## src/rtl/uart_receiver_if.sv

```systemverilog
// Port bundle for uart_receiver: serial line and tick in, received byte out.
// RX_PARITY_ERR exists only when RX_PARITY_EN is defined.
interface uart_receiver_if;
    logic       rx_tick;
    logic       rx_in;
    logic [7:0] RX_BYTE;
    logic       RX_VALID;
    logic       RX_BUSY;
    logic       RX_FRAME_ERR;
`ifdef RX_PARITY_EN
    logic       RX_PARITY_ERR;
`endif

    modport master (
        input  rx_tick,
        input  rx_in,
`ifdef RX_PARITY_EN
        output RX_PARITY_ERR,
`endif
        output RX_BYTE,
        output RX_VALID,
        output RX_BUSY,
        output RX_FRAME_ERR
    );

    modport slave (
        output rx_tick,
        output rx_in,
`ifdef RX_PARITY_EN
        input  RX_PARITY_ERR,
`endif
        input  RX_BYTE,
        input  RX_VALID,
        input  RX_BUSY,
        input  RX_FRAME_ERR
    );
endinterface

```

## src/rtl/uart_receiver.sv

```systemverilog
// 8N1 UART receiver with 16x oversampling and mid-bit start validation.
// Define RX_PARITY_EN for an even-parity bit between data and stop.
module uart_receiver #(
    parameter int OVERSAMPLE = 16
) (
    input  logic            clk,
    input  logic            rst,
    uart_receiver_if.master bus
);
    localparam logic [3:0] HALF_M1 = 4'(OVERSAMPLE / 2 - 1);
    localparam logic [3:0] FULL_M1 = 4'(OVERSAMPLE - 1);

`ifdef RX_PARITY_EN
    typedef enum logic [2:0] {
        IDLE   = 3'd0,
        START  = 3'd1,
        DATA   = 3'd2,
        PARITY = 3'd3,
        STOP   = 3'd4
    } state_t;
`else
    typedef enum logic [2:0] {
        IDLE   = 3'd0,
        START  = 3'd1,
        DATA   = 3'd2,
        STOP   = 3'd4
    } state_t;
`endif

    state_t     state_q, state_d;
    logic       rx_m, rx_s, rx_prev;
    logic [3:0] cnt_q, cnt_d;
    logic [2:0] bit_q, bit_d;
    logic [7:0] shift_q, shift_d;
    logic [7:0] byte_q, byte_d;
    logic       valid_q, valid_d;
    logic       ferr_q, ferr_d;
`ifdef RX_PARITY_EN
    logic       par_q, par_d;
    logic       perr_q, perr_d;
`endif

    always_ff @(posedge clk) begin
        if (rst) begin
            rx_m    <= 1'b1;
            rx_s    <= 1'b1;
            rx_prev <= 1'b1;
            state_q <= IDLE;
            cnt_q   <= '0;
            bit_q   <= '0;
            shift_q <= '0;
            byte_q  <= '0;
            valid_q <= 1'b0;
            ferr_q  <= 1'b0;
`ifdef RX_PARITY_EN
            par_q   <= 1'b0;
            perr_q  <= 1'b0;
`endif
        end else begin
            rx_m    <= bus.rx_in;
            rx_s    <= rx_m;
            rx_prev <= rx_s;
            state_q <= state_d;
            cnt_q   <= cnt_d;
            bit_q   <= bit_d;
            shift_q <= shift_d;
            byte_q  <= byte_d;
            valid_q <= valid_d;
            ferr_q  <= ferr_d;
`ifdef RX_PARITY_EN
            par_q   <= par_d;
            perr_q  <= perr_d;
`endif
        end
    end

    always_comb begin
        state_d = state_q;
        cnt_d   = cnt_q;
        bit_d   = bit_q;
        shift_d = shift_q;
        byte_d  = byte_q;
        valid_d = 1'b0;
        ferr_d  = 1'b0;
`ifdef RX_PARITY_EN
        par_d   = par_q;
        perr_d  = 1'b0;
`endif
        case (state_q)
            IDLE: begin
                // Edge detect runs every clk so a held-low line never retriggers
                if (rx_prev && !rx_s) state_d = START;
            end
            START: begin
                if (bus.rx_tick) begin
                    cnt_d = cnt_q + 4'd1;
                    if (cnt_q == HALF_M1) begin
                        state_d = rx_s ? IDLE : DATA;
                        bit_d   = '0;
                    end
                end
            end
            DATA: begin
                if (bus.rx_tick) begin
                    cnt_d = cnt_q + 4'd1;
                    if (cnt_q == FULL_M1) begin
                        cnt_d   = '0;
                        shift_d = {rx_s, shift_q[7:1]};
                        bit_d   = bit_q + 3'd1;
`ifdef RX_PARITY_EN
                        if (bit_q == 3'd7) state_d = PARITY;
`else
                        if (bit_q == 3'd7) state_d = STOP;
`endif
                    end
                end
            end
`ifdef RX_PARITY_EN
            PARITY: begin
                if (bus.rx_tick) begin
                    cnt_d = cnt_q + 4'd1;
                    if (cnt_q == FULL_M1) begin
                        par_d   = rx_s;
                        state_d = STOP;
                    end
                end
            end
`endif
            STOP: begin
                if (bus.rx_tick) begin
                    cnt_d = cnt_q + 4'd1;
                    if (cnt_q == FULL_M1) begin
                        state_d = IDLE;
                        if (rx_s) begin
                            byte_d  = shift_q;
                            valid_d = 1'b1;
                        end else begin
                            ferr_d  = 1'b1;
                        end
`ifdef RX_PARITY_EN
                        perr_d = (^shift_q) ^ par_q;
`endif
                    end
                end
            end
            default: state_d = IDLE;
        endcase
        if (state_d != state_q) cnt_d = '0;
    end

    assign bus.RX_BYTE      = byte_q;
    assign bus.RX_VALID     = valid_q;
    assign bus.RX_BUSY      = (state_q != IDLE);
    assign bus.RX_FRAME_ERR = ferr_q;
`ifdef RX_PARITY_EN
    assign bus.RX_PARITY_ERR = perr_q;
`endif
endmodule

```

## src/flat_wrapper.sv

```systemverilog
// flat-port wrapper written by rule: the top's interface ports become plain ports
module uart_receiver_flat 
#(
    parameter int OVERSAMPLE = 16
)
  (clk, rst, bus_rx_tick, bus_rx_in, bus_RX_BYTE, bus_RX_VALID, bus_RX_BUSY, bus_RX_FRAME_ERR);
  uart_receiver_if bus_i ();
  input  logic clk;
  input  logic rst;
  input wire logic [$bits(bus_i.rx_tick)-1:0] bus_rx_tick;
  input wire logic [$bits(bus_i.rx_in)-1:0] bus_rx_in;
  output wire logic [$bits(bus_i.RX_BYTE)-1:0] bus_RX_BYTE;
  output wire logic [$bits(bus_i.RX_VALID)-1:0] bus_RX_VALID;
  output wire logic [$bits(bus_i.RX_BUSY)-1:0] bus_RX_BUSY;
  output wire logic [$bits(bus_i.RX_FRAME_ERR)-1:0] bus_RX_FRAME_ERR;
  assign bus_i.rx_tick = bus_rx_tick;
  assign bus_i.rx_in = bus_rx_in;
  assign bus_RX_BYTE = bus_i.RX_BYTE;
  assign bus_RX_VALID = bus_i.RX_VALID;
  assign bus_RX_BUSY = bus_i.RX_BUSY;
  assign bus_RX_FRAME_ERR = bus_i.RX_FRAME_ERR;
  uart_receiver #(.OVERSAMPLE(OVERSAMPLE)) u_core (.clk(clk), .rst(rst), .bus(bus_i));
endmodule
```

## config.mk

```make
export PLATFORM = asap7
export DESIGN_NAME = uart_receiver_flat
export DESIGN_NICKNAME = d
export VERILOG_FILES = /design/src/rtl/uart_receiver_if.sv /design/src/rtl/uart_receiver.sv /design/src/flat_wrapper.sv
export SDC_FILE = /design/constraint.sdc
export NUM_CORES = 1
export LEC_CHECK = 0
export BUFFER_PORTS_ARGS = -buffer_cell BUFx2_ASAP7_75t_R
export CELL_PAD_IN_SITES_DETAIL_PLACEMENT = 1
export CELL_PAD_IN_SITES_GLOBAL_PLACEMENT = 2
export CORE_AREA = 0.8 0.8 8.5 8.7
export CORNER = BC
export DETAILED_ROUTE_END_ITERATION = 7
export DIE_AREA = 0 0 9.3 9.5
export PLACE_DENSITY = 0.77
export REMOVE_ABC_BUFFERS = 1
export SLEW_MARGIN = 30
export SYNTH_ARGS = -nofsm -noshare
export SYNTH_HDL_FRONTEND = slang
export SYNTH_SLANG_ARGS = --single-unit
```

## constraint.sdc

```tcl
# times in ps, capacitances in fF
create_clock -name clk -period 185 [get_ports clk]
set_input_delay 27.75 -clock clk [delete_from_list [all_inputs] [get_ports clk]]
set_output_delay 27.75 -clock clk [all_outputs]
set_load 10 [all_outputs]
```

# Word-level counts from Yosys, hierarchy flattened
# Index checks and enable logic that the tools add are counted.
# W data, S select, Z words.
[op_classes]
add_sub_neg = 2
n_eq_ne = 12
n_mux = 21
bitwise = 3
n_reduce_logical = 13
[ops]
columns = ["cell", "n"]
rows = [
  ["$mux W3", 12],
  ["$mux W4", 3],
  ["$pmux W3 S4", 1],
  ["$pmux W4 S2", 1],
  ["$eq A3 B3 Y1 const B", 2],
  ["$ne A2 B1 Y1 const B", 3],
  ["$pmux W3 S2", 1],
  ["$reduce_and A3 Y1", 2],
  ["$reduce_and A5 Y1", 1],
  ["$add A4 B1 Y4 const B", 1],
  ["$eq A4 B3 Y1 const B", 1],
  ["$eq A4 B4 Y1 const B", 1],
  ["$ne A2 B2 Y1 const B", 2],
  ["$reduce_and A4 Y1", 1],
  ["$reduce_bool A2 Y1", 2],
  ["$reduce_or A2 Y1", 2],
  ["$reduce_or A4 Y1", 1],
  ["$add A3 B1 Y3 const B", 1],
  ["$eq A3 B1 Y1 const B", 1],
  ["$eq A3 B2 Y1 const B", 1],
  ["$logic_not A3 Y1", 1],
  ["$ne A3 B3 Y1", 1],
  ["$not A1 Y1", 3],
  ["$reduce_bool A3 Y1", 1],
  ["other kinds (4)", 5],
]
[word_totals]
regBits = 31
input_bits = 4

# Depth between registers and ports, before layout
# Gate-level depths: netlist of run 1.
[depth]
depth_word = 7
mapped_depth = 6

# Worst setup path before layout of run 1
# OpenSTA, ideal clock, no wires.
[synth_timing]
kind = "reg2reg"
start = "register u_core.cnt_q[0]"
end = "register u_core.state_q[2]"
t_arrival_ps = 154.0
required_ps = 169.9
slack_ps = 15.9
path_stages_with_launch = 6
path_buffers = 1
cell_sequence = "DFFHQNx1 -> INVx1 -> AND4x2 -> BUFx2 -> AND4x1 -> OA21x2"
[synth_between]
elab_chain_cells = 4
elab_cells_between_ends = 9
cone_classes = "2 x eq/ne; 7 x mux"
[synth_lines]
columns = ["item", "line", "rtl"]
rows = [
  ["start, declared", "uart_receiver.sv:32", "logic [3:0] cnt_q, cnt_d;"],
  ["start signal, assigned", "uart_receiver.sv:64", "cnt_q <= cnt_d;"],
  ["$eq A4 B4 Y1 or $eq A4 B3 Y1 (tied branches)", "uart_receiver.sv:106, uart_receiver.sv:132, uart_receiver.sv:97", ""],
  ["$mux W3, on equally long branches", "uart_receiver.sv:132, uart_receiver.sv:97, uart_receiver.sv:106", ""],
  ["$mux W3, on equally long branches", "uart_receiver.sv:130, uart_receiver.sv:95, uart_receiver.sv:104", ""],
  ["$pmux W3 S4 (*)", "uart_receiver.sv:89", "case (state_q)"],
  ["end signal, assigned", "uart_receiver.sv:63", "state_q <= state_d;"],
  ["end, declared", "uart_receiver.sv:30", "state_t state_q, state_d;"],
]
# Mark *: on every way between the ends. The rest lies on a longest branch, timed or not.
# A chain may end at the register's enable or synchronous reset.

# Worst setup path in the final report of run 1
[layout_timing]
start = "register u_core.state_q[1]"
end = "output bus_RX_BUSY"
[layout_between]
elab_chain_cells = 1
[layout_lines]
columns = ["item", "line", "rtl"]
rows = [
  ["$reduce_bool A3 Y1", "uart_receiver.sv:153", "assign bus.RX_BUSY = (state_q != IDLE);"],
  ["end, declared", "flat_wrapper.sv:14", "output wire logic [$bits(bus_i.RX_BUSY)-1:0] bus_RX_BUSY;"],
]
# Every way passes these cells.

==> impl_metrics.csv, run 1 <==
group,metric,value,unit
status,outcome,"finished, final reports clean",
timing,fin_setup_tns,0,ps
timing,rsz0062_at_grt,"no",
floorplan,ioPinCount,15,
synthesis,synthTopCellsByCount,"DFFHQNx1 (31), INVx1 (24), AOI211x1 (17), AND4x1 (15), AND3x1 (13)",
finish,multi_input_area,11.2,sq um
finish,stdcell_area,26.0,sq um
place,place_congestion,0.540,
synthesis,yosysUniqueCellTypes,31,
global_routing,grt_max_degree,19,
worst_setup_path,cp.required,157,ps
worst_setup_path,r2r-start,"u_core.cnt_q[0]",
global_routing,gr-total-overflow,0,
synthesis,yosysMostFrequentCell,"DFFHQNx1",
finish,fillers,387,
synthesis,yosysSeqAreaShare,40.5,%
global_routing,grt_pass1_wl,726,um
synthesis,avgSynthCellArea,0.135,sq um
finish,drive_above_1_share,30.9,%
clock_network,cts-buffers-inserted,5,
route,wl,436,um
synthesis,ys_warn_count,1,
place,post_dp_cell_area,25.3,sq um
worst_setup_path,rrSetupSlack,11,ps
hold_path,whs_path_depth,2,
place,dp_hpwl,324,um
clock_network,cts_tree,"done",
timing,relSlewSlack,82.9,%
worst_setup_path,end_kind,"primary output",
route,ant_nets,0,
route,num_vias,1540,
timing,finalHoldViolCount,0,
hold_path,whs_endpoint,"u_core.state_q[0]",
floorplan,core_area,60.0,sq um
route,drt_pass1_iterations,2,
global_routing,grt_usage,6.51,%
timing,period_share,95.6,%
synthesis,synth_top_area_cell,"DFFHQNx1",
finish,seqCellArea,9.08,sq um
synthesis,synthTopCellsByArea,"DFFHQNx1 (41%), AOI211x1 (13%), AND4x1 (6.9%), AND3x1 (5.1%), INVx1 (4.7%)",
floorplan,dieArea,88.4,sq um
floorplan,rows,29,
floorplan,start_util,37.1,%
finish,antenna-diode-count,0,
route,drcViolationCount,0,
timing,max_freq,5.65,GHz
synthesis,syn_area,22.3,sq um
worst_setup_path,worstRegToRegCells,5,
finish,syn_to_final_growth,16.5,%
timing,min_period,177,ps
synthesis,synth-seq-cells,31,
power_and_ir_drop,peakVddDrop,3.15,mV
floorplan,die_y,9.50,um
timing,setup_violations,0,
worst_setup_path,r2r-end,"u_core.bus.RX_BYTE[0]",
finish,layoutNonFillerInstCount,249,
hold_path,hp-start,"rst",
place,post-place-cells,240,
timing,whs,4.88,ps
worst_setup_path,worstPathMaxFanout,5,
clock_network,numClockSinks,31,
worst_setup_path,crit_type,"flip-flop to primary output",
route,via_per_inst,6.18,
hold_path,hold_class,"input pin to flip-flop",
timing,tightest_slew,54.6,ps
clock_network,htreeDepth,2,
clock_network,path_clk_slew,23,ps
worst_setup_path,cp-start-kind,"flip-flop",
place,port_buffers,14,
route,dr.first_iter.drc_count,23,
synthesis,async_flop_share,0,%
floorplan,die_width,9.30,um
power_and_ir_drop,p_per_area,15900,nW/um^2
synthesis,ys.flop_type,"DFFHQNx1",
clock_network,insertion_delay,37,ps
run,maxCapViolCount,0,
route,wl_per_cell,1.75,um
finish,nNetsFinal,195,
timing,slew_violations,0,
clock_network,root_buffer,"BUFx2",
global_routing,grt_pass1_vias,1563,
synthesis,syn_inst,165,
synthesis,synth_top_area_share,40.5,%
power_and_ir_drop,p_leak,0.0148,uW
timing,skew,3.40,ps
worst_setup_path,arrival,149,ps
clock_network,clockBufferDepth,2,
## report_power, final
part           internal [uW]  leakage [uW]  switching, uW
Combinational           10.1       0.00932           16.3
Sequential               253       0.00515           2.14
Clock                   46.2      0.000310           86.8
## layout by cell type (no fill, tap or decap), drive strengths merged
cell and instances:
AND2 3, AND3 14, AND4 16, AND5 2, AO21 7, AO221 2, AO31 1, AOI21 3
AOI211 17, BUF 35, DFFHQN 31, INV 27, NAND2 7, NOR2 6, OA21 3, OA211 3
OAI21 1, OR2 2, OR3 3, OR4 5, OR5 1, XNOR2 2
## flip-flops by register name, indices dropped and copies added (netlist names)
name                     flops
u_core.bus.RX_VALID          1
u_core.bus.RX_BYTE           8
u_core.shift_q               8
u_core.rx_s                  1
u_core.rx_prev               1
u_core.rx_m                  1
u_core.state_q               3
u_core.bus.RX_FRAME_ERR      1
u_core.cnt_q                 4
u_core.bit_q                 3
## area by class of cell
cell class / instances / area share [%]
flip-flops and latches: 31 / 35.0
multi-input cells: 98 / 43.1
repair buffers: 29 / 8.92
clock buffers: 6 / 1.68
clock inverters: 1 / 0.281
well taps: 58 / 6.51
inverters: 26 / 4.55
## through the flow
stage	setup slack (ps)	utilization, %	total power [uW]
2_1_floorplan	6.33	-	279
3_3_place_gp	7.85	42.1	291
3_5_place_dp	6.84	42.1	291
4_1_cts	1.70	43.1	416
5_1_grt	1.80	43.3	426
6_report	8.06	43.3	414
## worst max-delay path by stage
stage,startpoint,endpoint,slack [ps],cells past startpoint
final,u_core.state_q[1],bus_RX_BUSY,8,4
after global routing,u_core.state_q[1],bus_RX_BUSY,2,4
after CTS,u_core.state_q[0],bus_RX_BUSY,2,3
after detailed placement,bus_rx_tick,u_core.bus.RX_BYTE[0],7,5
after global placement,bus_rx_tick,u_core.bus.RX_BYTE[3],8,5
after floorplan,u_core.cnt_q[0],u_core.shift_q[7],6,4
## layer usage
metal  up-vias  GRT usage (%)  wire length (um)
M7           -              0                 0
M6           0              0                 0
M5           0           2.00                11
M4          15           1.98                19
M3          50           13.9               221
M2         837           13.6               183
M1         638              -                 -
## critical path, cell delays in order, from the launching register on
cell,delay (ps)
DFFHQNx2,44
BUFx3,18
AND3x1,19
INVx1,6
BUFx2,24
## logic make-up (layout without fill, tap and decap cells)
logic type | after synthesis | in the layout | synth area share [%]
AO/OA/AOI/OAI | 37 | 37 | 23.5
XOR/XNOR | 2 | 2 | 1.50
buffers and inverters | 36 | 62 | 9.29
flip-flops | 31 | 31 | 40.5
AND/OR/NAND/NOR | 59 | 59 | 25.2
## what timing repair did
item,4_1_cts,5_1_grt
endpoints found under the hold margin,0,1
setup endpoints to repair,1,3
hold buffers,0,1
setup buffers,1,0
gates resized for setup,1,3
No activity file was read; power rests on OpenSTA's default activity.
==> run 2: changes to the inputs <==
Settings changed: CORE_AREA 0.8 0.8 8.5 8.7 to 0.8 0.8 8.9 9.1, DIE_AREA 0 0 9.3 9.5 to 0 0 9.7 9.9, PLACE_DENSITY 0.77 to 0.73.
Clock period 185 ps to 150 ps, I/O delays scaled along.
==> run 2 against run 1 <==
  * The run now ends with negative setup slack unresolved
  * Non-clock buffer count up 24
  * Clock-buffer cell count grew 1
  * Global-route usage down 0.56 points
  * Setup slack lost 19 ps
  * Critical path depth unchanged
  * Utilization rose by 1.8 points
  * Sequential power up 23%
  * Critical path type is now flip-flop to flip-flop
==> impl_metrics.csv, run 2 (synthesis results as in run 1) <==
group,metric,value,unit
clock_network,numClockSinks,31,
place,dp_hpwl,339,um
floorplan,ioPinCount,15,
timing,fin_ws,-11.1,ps
worst_setup_path,cp.required,174,ps
worst_setup_path,worst-path-buf-inv,1,
global_routing,grt_max_degree,18,
worst_setup_path,critPathSlowestCell,"DFFHQNx1",
power_and_ir_drop,p_leak,0.0196,uW
global_routing,grt_pass1_vias,1724,
place,port_buffers,14,
power_and_ir_drop,p_per_area,19400,nW/um^2
timing,slew_violations,0,
power_and_ir_drop,p_total,569,uW
worst_setup_path,critPathTopFamily,"simple AND/OR/NAND/NOR gates",
place,preCtsSetupSlack,-13.5,ps
place,place_congestion,0.557,
floorplan,start_util,34.2,%
route,wl,485,um
route,ant_nets,0,
floorplan,core_area,65.2,sq um
worst_setup_path,cp-start-kind,"flip-flop",
timing,max_freq,6.21,GHz
floorplan,die_width,9.70,um
finish,final_cell_mix,"BUFx3 (29), DFFHQNx1 (29), INVx1 (21)",
route,num_vias,1689,
worst_setup_path,arrival,185,ps
clock_network,root_buffer,"BUFx2",
timing,skew,2.94,ps
status,violations,"negative setup slack",
worst_setup_path,cp_cell_sequence,"OR5x1, OR4x1, BUFx6f, AOI211x1",
worst_setup_path,end_kind,"flip-flop",
worst_setup_path,cp_slowest_stage_delay,46,ps
finish,drive_above_1_share,40.7,%
route,wl_m4,27,um
timing,relSlewSlack,84.1,%
route,wl_per_cell,1.76,um
route,via_per_inst,6.12,
timing,tightest_slew,50.8,ps
route,drcViolationCount,0,
clock_network,clockBufferDepth,2,
global_routing,gr-total-overflow,0,
status,outcome,"complete, but fails checks",
timing,finalHoldViolCount,0,
global_routing,grt_pass1_wl,759,um
clock_network,htreeDepth,2,
route,dr.first_iter.drc_count,32,
run,maxCapViolCount,0,
finish,syn_to_final_growth,31.8,%
clock_network,path_clk_slew,22,ps
route,drt_pass1_iterations,4,
finish,fillers,432,
worst_setup_path,worstPathMaxFanout,9,
floorplan,dieArea,96.0,sq um
worst_setup_path,crit_type,"flip-flop to flip-flop",
route,m3_length,238,um
timing,rsz0062_at_grt,"yes",
timing,setup_violations,23,
route,wl_m2,209,um
clock_network,cts-buffers-inserted,5,
timing,min_period,161,ps
finish,nNetsFinal,220,
global_routing,grt_usage,5.95,%
clock_network,insertion_delay,37,ps
timing,whs,9.10,ps
timing,period_share,107,%
clock_network,cts_tree,"done",
floorplan,die_y,9.90,um
hold_path,hold_class,"input pin to flip-flop",
power_and_ir_drop,peakVddDrop,3.94,mV
finish,antenna-diode-count,0,
floorplan,rows,30,
[run 2: cell types whose count changed in the layout (fill, tap and decap cells not counted), moves of 2 or more]
cell | before | now
AND3x4 | 0 | 2
BUFx2 | 21 | 19
BUFx3 | 14 | 29
INVx2 | 1 | 3
BUFx4f | 0 | 2
BUFx6f | 0 | 9
INVx1 | 24 | 21
[run 2: final timing paths]
path                        start  cells after the start                    end  slack (ps)
setup / recovery  u_core.cnt_q[0]                      4  u_core.bus.RX_BYTE[3]         -11
hold / removal          bus_rx_in                      3            u_core.rx_m           9
setup reg to reg  u_core.cnt_q[0]                      4  u_core.bus.RX_BYTE[3]         -11
hold reg to reg       u_core.rx_m                      1            u_core.rx_s          31
[run 2: cell type report]
class	count	area, sq um	area share [%]
Timing Repair Buffer	53	4.99	17.0
Inverter	26	1.24	4.22
Multi-Input combinational cell	99	11.6	39.6
Sequential cell	31	9.07	30.9
Clock buffer	7	0.714	2.43
Tap cell	60	1.75	5.95
[run 2: routing by layer]
layer,vias to the layer above,track usage [%],part of all wire (%)
M4,18,1.82,5.6
M2,929,12.7,43
M6,0,0,0
M3,52,12.6,49
M1,690,-,-
M5,0,1.67,1.9
M7,-,0,0
[run 2: tightest hold or removal path, delay by kind of cell]
family        cells  cell delay (ps)
simple gates      1               15
buf+inv           2               22
[run 2: power breakdown]
part	switching (uW)	internal, uW	total (uW)
clock network	107	106	212
registers	1.27	311	313
logic	24.3	19.6	43.9
[run 2: stage by stage]
step                      util (%)  TNS, ps  std cells  area (sq um)
after floorplan                  -     -383        155          21.4
after global placement        41.6     -158        260          27.1
after detailed placement      41.6     -207        260          27.1
after CTS                     43.8     -139        271          28.5
after global routing          45.1     -254        276          29.4
final                         45.1     -159        276          29.4
[run 2: what timing repair did]
item                                   CTS  global route
gates cloned                             0             2
endpoints found under the hold margin    1             0
setup buffers                            3             3
gates resized for setup                 11            12
pin swaps                                2            12
setup endpoints to repair               25            26
hold buffers                             1             0
==> run 3: changes to the inputs <==
Settings changed: CORE_AREA 0.8 0.8 8.9 9.1 to 0.8 0.8 8.5 8.7, DIE_AREA 0 0 9.7 9.9 to 0 0 9.3 9.5, PLACE_DENSITY 0.73 to 0.77, SLEW_MARGIN 30 to not set.
Clock period 150 ps to 180 ps, I/O delays scaled along.
==> run 3 against run 2 <==
  * The run now ends clean
  * Register-to-register slack better by 18 ps
  * Critical endpoint is now bus_RX_BUSY
  * Critical path type is now flip-flop to primary output
  * Sequential power is 16% lower
  * Die area is 8.0% lower
==> impl_metrics.csv, run 3 (synthesis results as in run 1) <==
group,metric,value,unit
worst_setup_path,critPathTopFamily,"flip-flops",
finish,nNetsFinal,197,
floorplan,die_width,9.30,um
global_routing,grt_usage,6.32,%
place,port_buffers,14,
finish,syn_to_final_growth,18.5,%
global_routing,grt_pass1_vias,1586,
global_routing,grt_max_degree,19,
timing,tightest_slew,73.1,ps
timing,setup_violations,0,
route,dr.first_iter.drc_count,31,
global_routing,gr-total-overflow,0,
clock_network,root_buffer,"BUFx2",
place,place_congestion,0.536,
worst_setup_path,worst-path-buf-inv,3,
timing,rsz0062_at_grt,"no",
worst_setup_path,cp_cell_sequence,"BUFx3, AND3x1, INVx1, BUFx3",
worst_setup_path,arrival,146,ps
timing,period_share,96.3,%
power_and_ir_drop,peakVddDrop,3.82,mV
worst_setup_path,critPathSlowestCell,"DFFHQNx2",
run,maxCapViolCount,0,
floorplan,rows,29,
status,outcome,"finished, final reports clean",
timing,finalHoldViolCount,0,
timing,skew,2.67,ps
power_and_ir_drop,p_leak,0.0155,uW
floorplan,core_area,60.0,sq um
clock_network,path_clk_slew,21,ps
timing,relSlewSlack,77.2,%
clock_network,insertion_delay,37,ps
hold_path,hold_class,"input pin to flip-flop",
clock_network,cts-buffers-inserted,5,
timing,max_freq,5.77,GHz
global_routing,grt_pass1_wl,718,um
floorplan,dieArea,88.4,sq um
clock_network,htreeDepth,2,
floorplan,die_y,9.50,um
finish,layoutNonFillerInstCount,251,
worst_setup_path,crit_type,"flip-flop to primary output",
worst_setup_path,end_kind,"primary output",
route,wl_m4,16,um
route,wl,422,um
power_and_ir_drop,p_per_area,17700,nW/um^2
clock_network,clockBufferDepth,2,
worst_setup_path,cp-start-kind,"flip-flop",
clock_network,cts_tree,"done",
place,dp_hpwl,311,um
route,m3_length,219,um
route,num_vias,1556,
timing,min_period,173,ps
worst_setup_path,cp_slowest_stage_delay,45,ps
finish,final_cell_mix,"DFFHQNx1 (28), INVx1 (24), BUFx2 (19)",
route,wl_per_cell,1.68,um
finish,final_common_cell,"DFFHQNx1",
route,via_per_inst,6.20,
route,drcViolationCount,0,
route,drt_pass1_iterations,4,
clock_network,numClockSinks,31,
worst_setup_path,cp.required,153,ps
finish,antenna-diode-count,0,
place,post-place-cells,241,
timing,slew_violations,0,
power_and_ir_drop,p_total,467,uW
route,wl_m2,174,um
timing,fin_setup_tns,0,ps
worst_setup_path,worstPathMaxFanout,5,
floorplan,ioPinCount,15,
worst_setup_path,critical_path.most_common_cell,"BUFx3",
route,ant_nets,0,
finish,drive_above_1_share,31.1,%
floorplan,start_util,37.1,%
==> run 3: changes by cell type in the layout (fill, tap and decap cells not counted), sizes merged <==
cell  delta
BUF     -22
AND4     -1
==> run 3: area by class of cell <==
class | count | area [sq um]
Multi-Input combinational cell | 98 | 11.2
Clock buffer | 7 | 0.714
Tap cell | 58 | 1.69
Sequential cell | 31 | 9.08
Inverter | 26 | 1.18
Fill cell | 396 | 33.6
Timing Repair Buffer | 31 | 2.57
==> run 3: final timing paths <==
path,start,to,slack (ps),cells after the start
worst min register to register,u_core.rx_m,u_core.rx_s,31,1
worst max-delay path,u_core.state_q[2],bus_RX_BUSY,7,4
worst min-delay path,rst,u_core.state_q[0],5,2
worst max register to register,u_core.cnt_q[1],u_core.bus.RX_BYTE[3],7,3
==> run 3: repair_timing <==
item / CTS / global route
setup buffers: 2 / 0
gates resized for setup: 3 / 1
hold endpoints to repair: 0 / 1
hold buffers: 0 / 1
endpoints found under the setup margin: 1 / 1
==> run 3: power by group <==
group / switching, uW / total (uW) / internal (uW)
Combinational: 16.6 / 27.2 / 10.6
Clock: 89.7 / 178 / 88.1
Sequential: 2.04 / 262 / 260
==> run 3: stage by stage <==
stage / worst slack (ps) / utilization, % / hold slack, ps / cell area (sq um)
floorplan: 1.33 / - / 21.7 / 21.4
global placement: 8.72 / 42.3 / 30.6 / 25.4
detailed placement: 7.37 / 42.3 / 30.8 / 25.4
CTS: 1.55 / 43.9 / 1.16 / 26.3
global route: 0.880 / 44.0 / 2.74 / 26.4
finish: 6.69 / 44.0 / 4.90 / 26.4
==> run 3: per-layer routing <==
layer	up-vias	GRT usage [%]	share of wire, %
M7	-	0	0
M6	0	0	0
M5	0	1.76	2.6
M4	15	2.25	3.8
M3	41	13.2	52
M2	859	13.4	41
M1	641	-	-
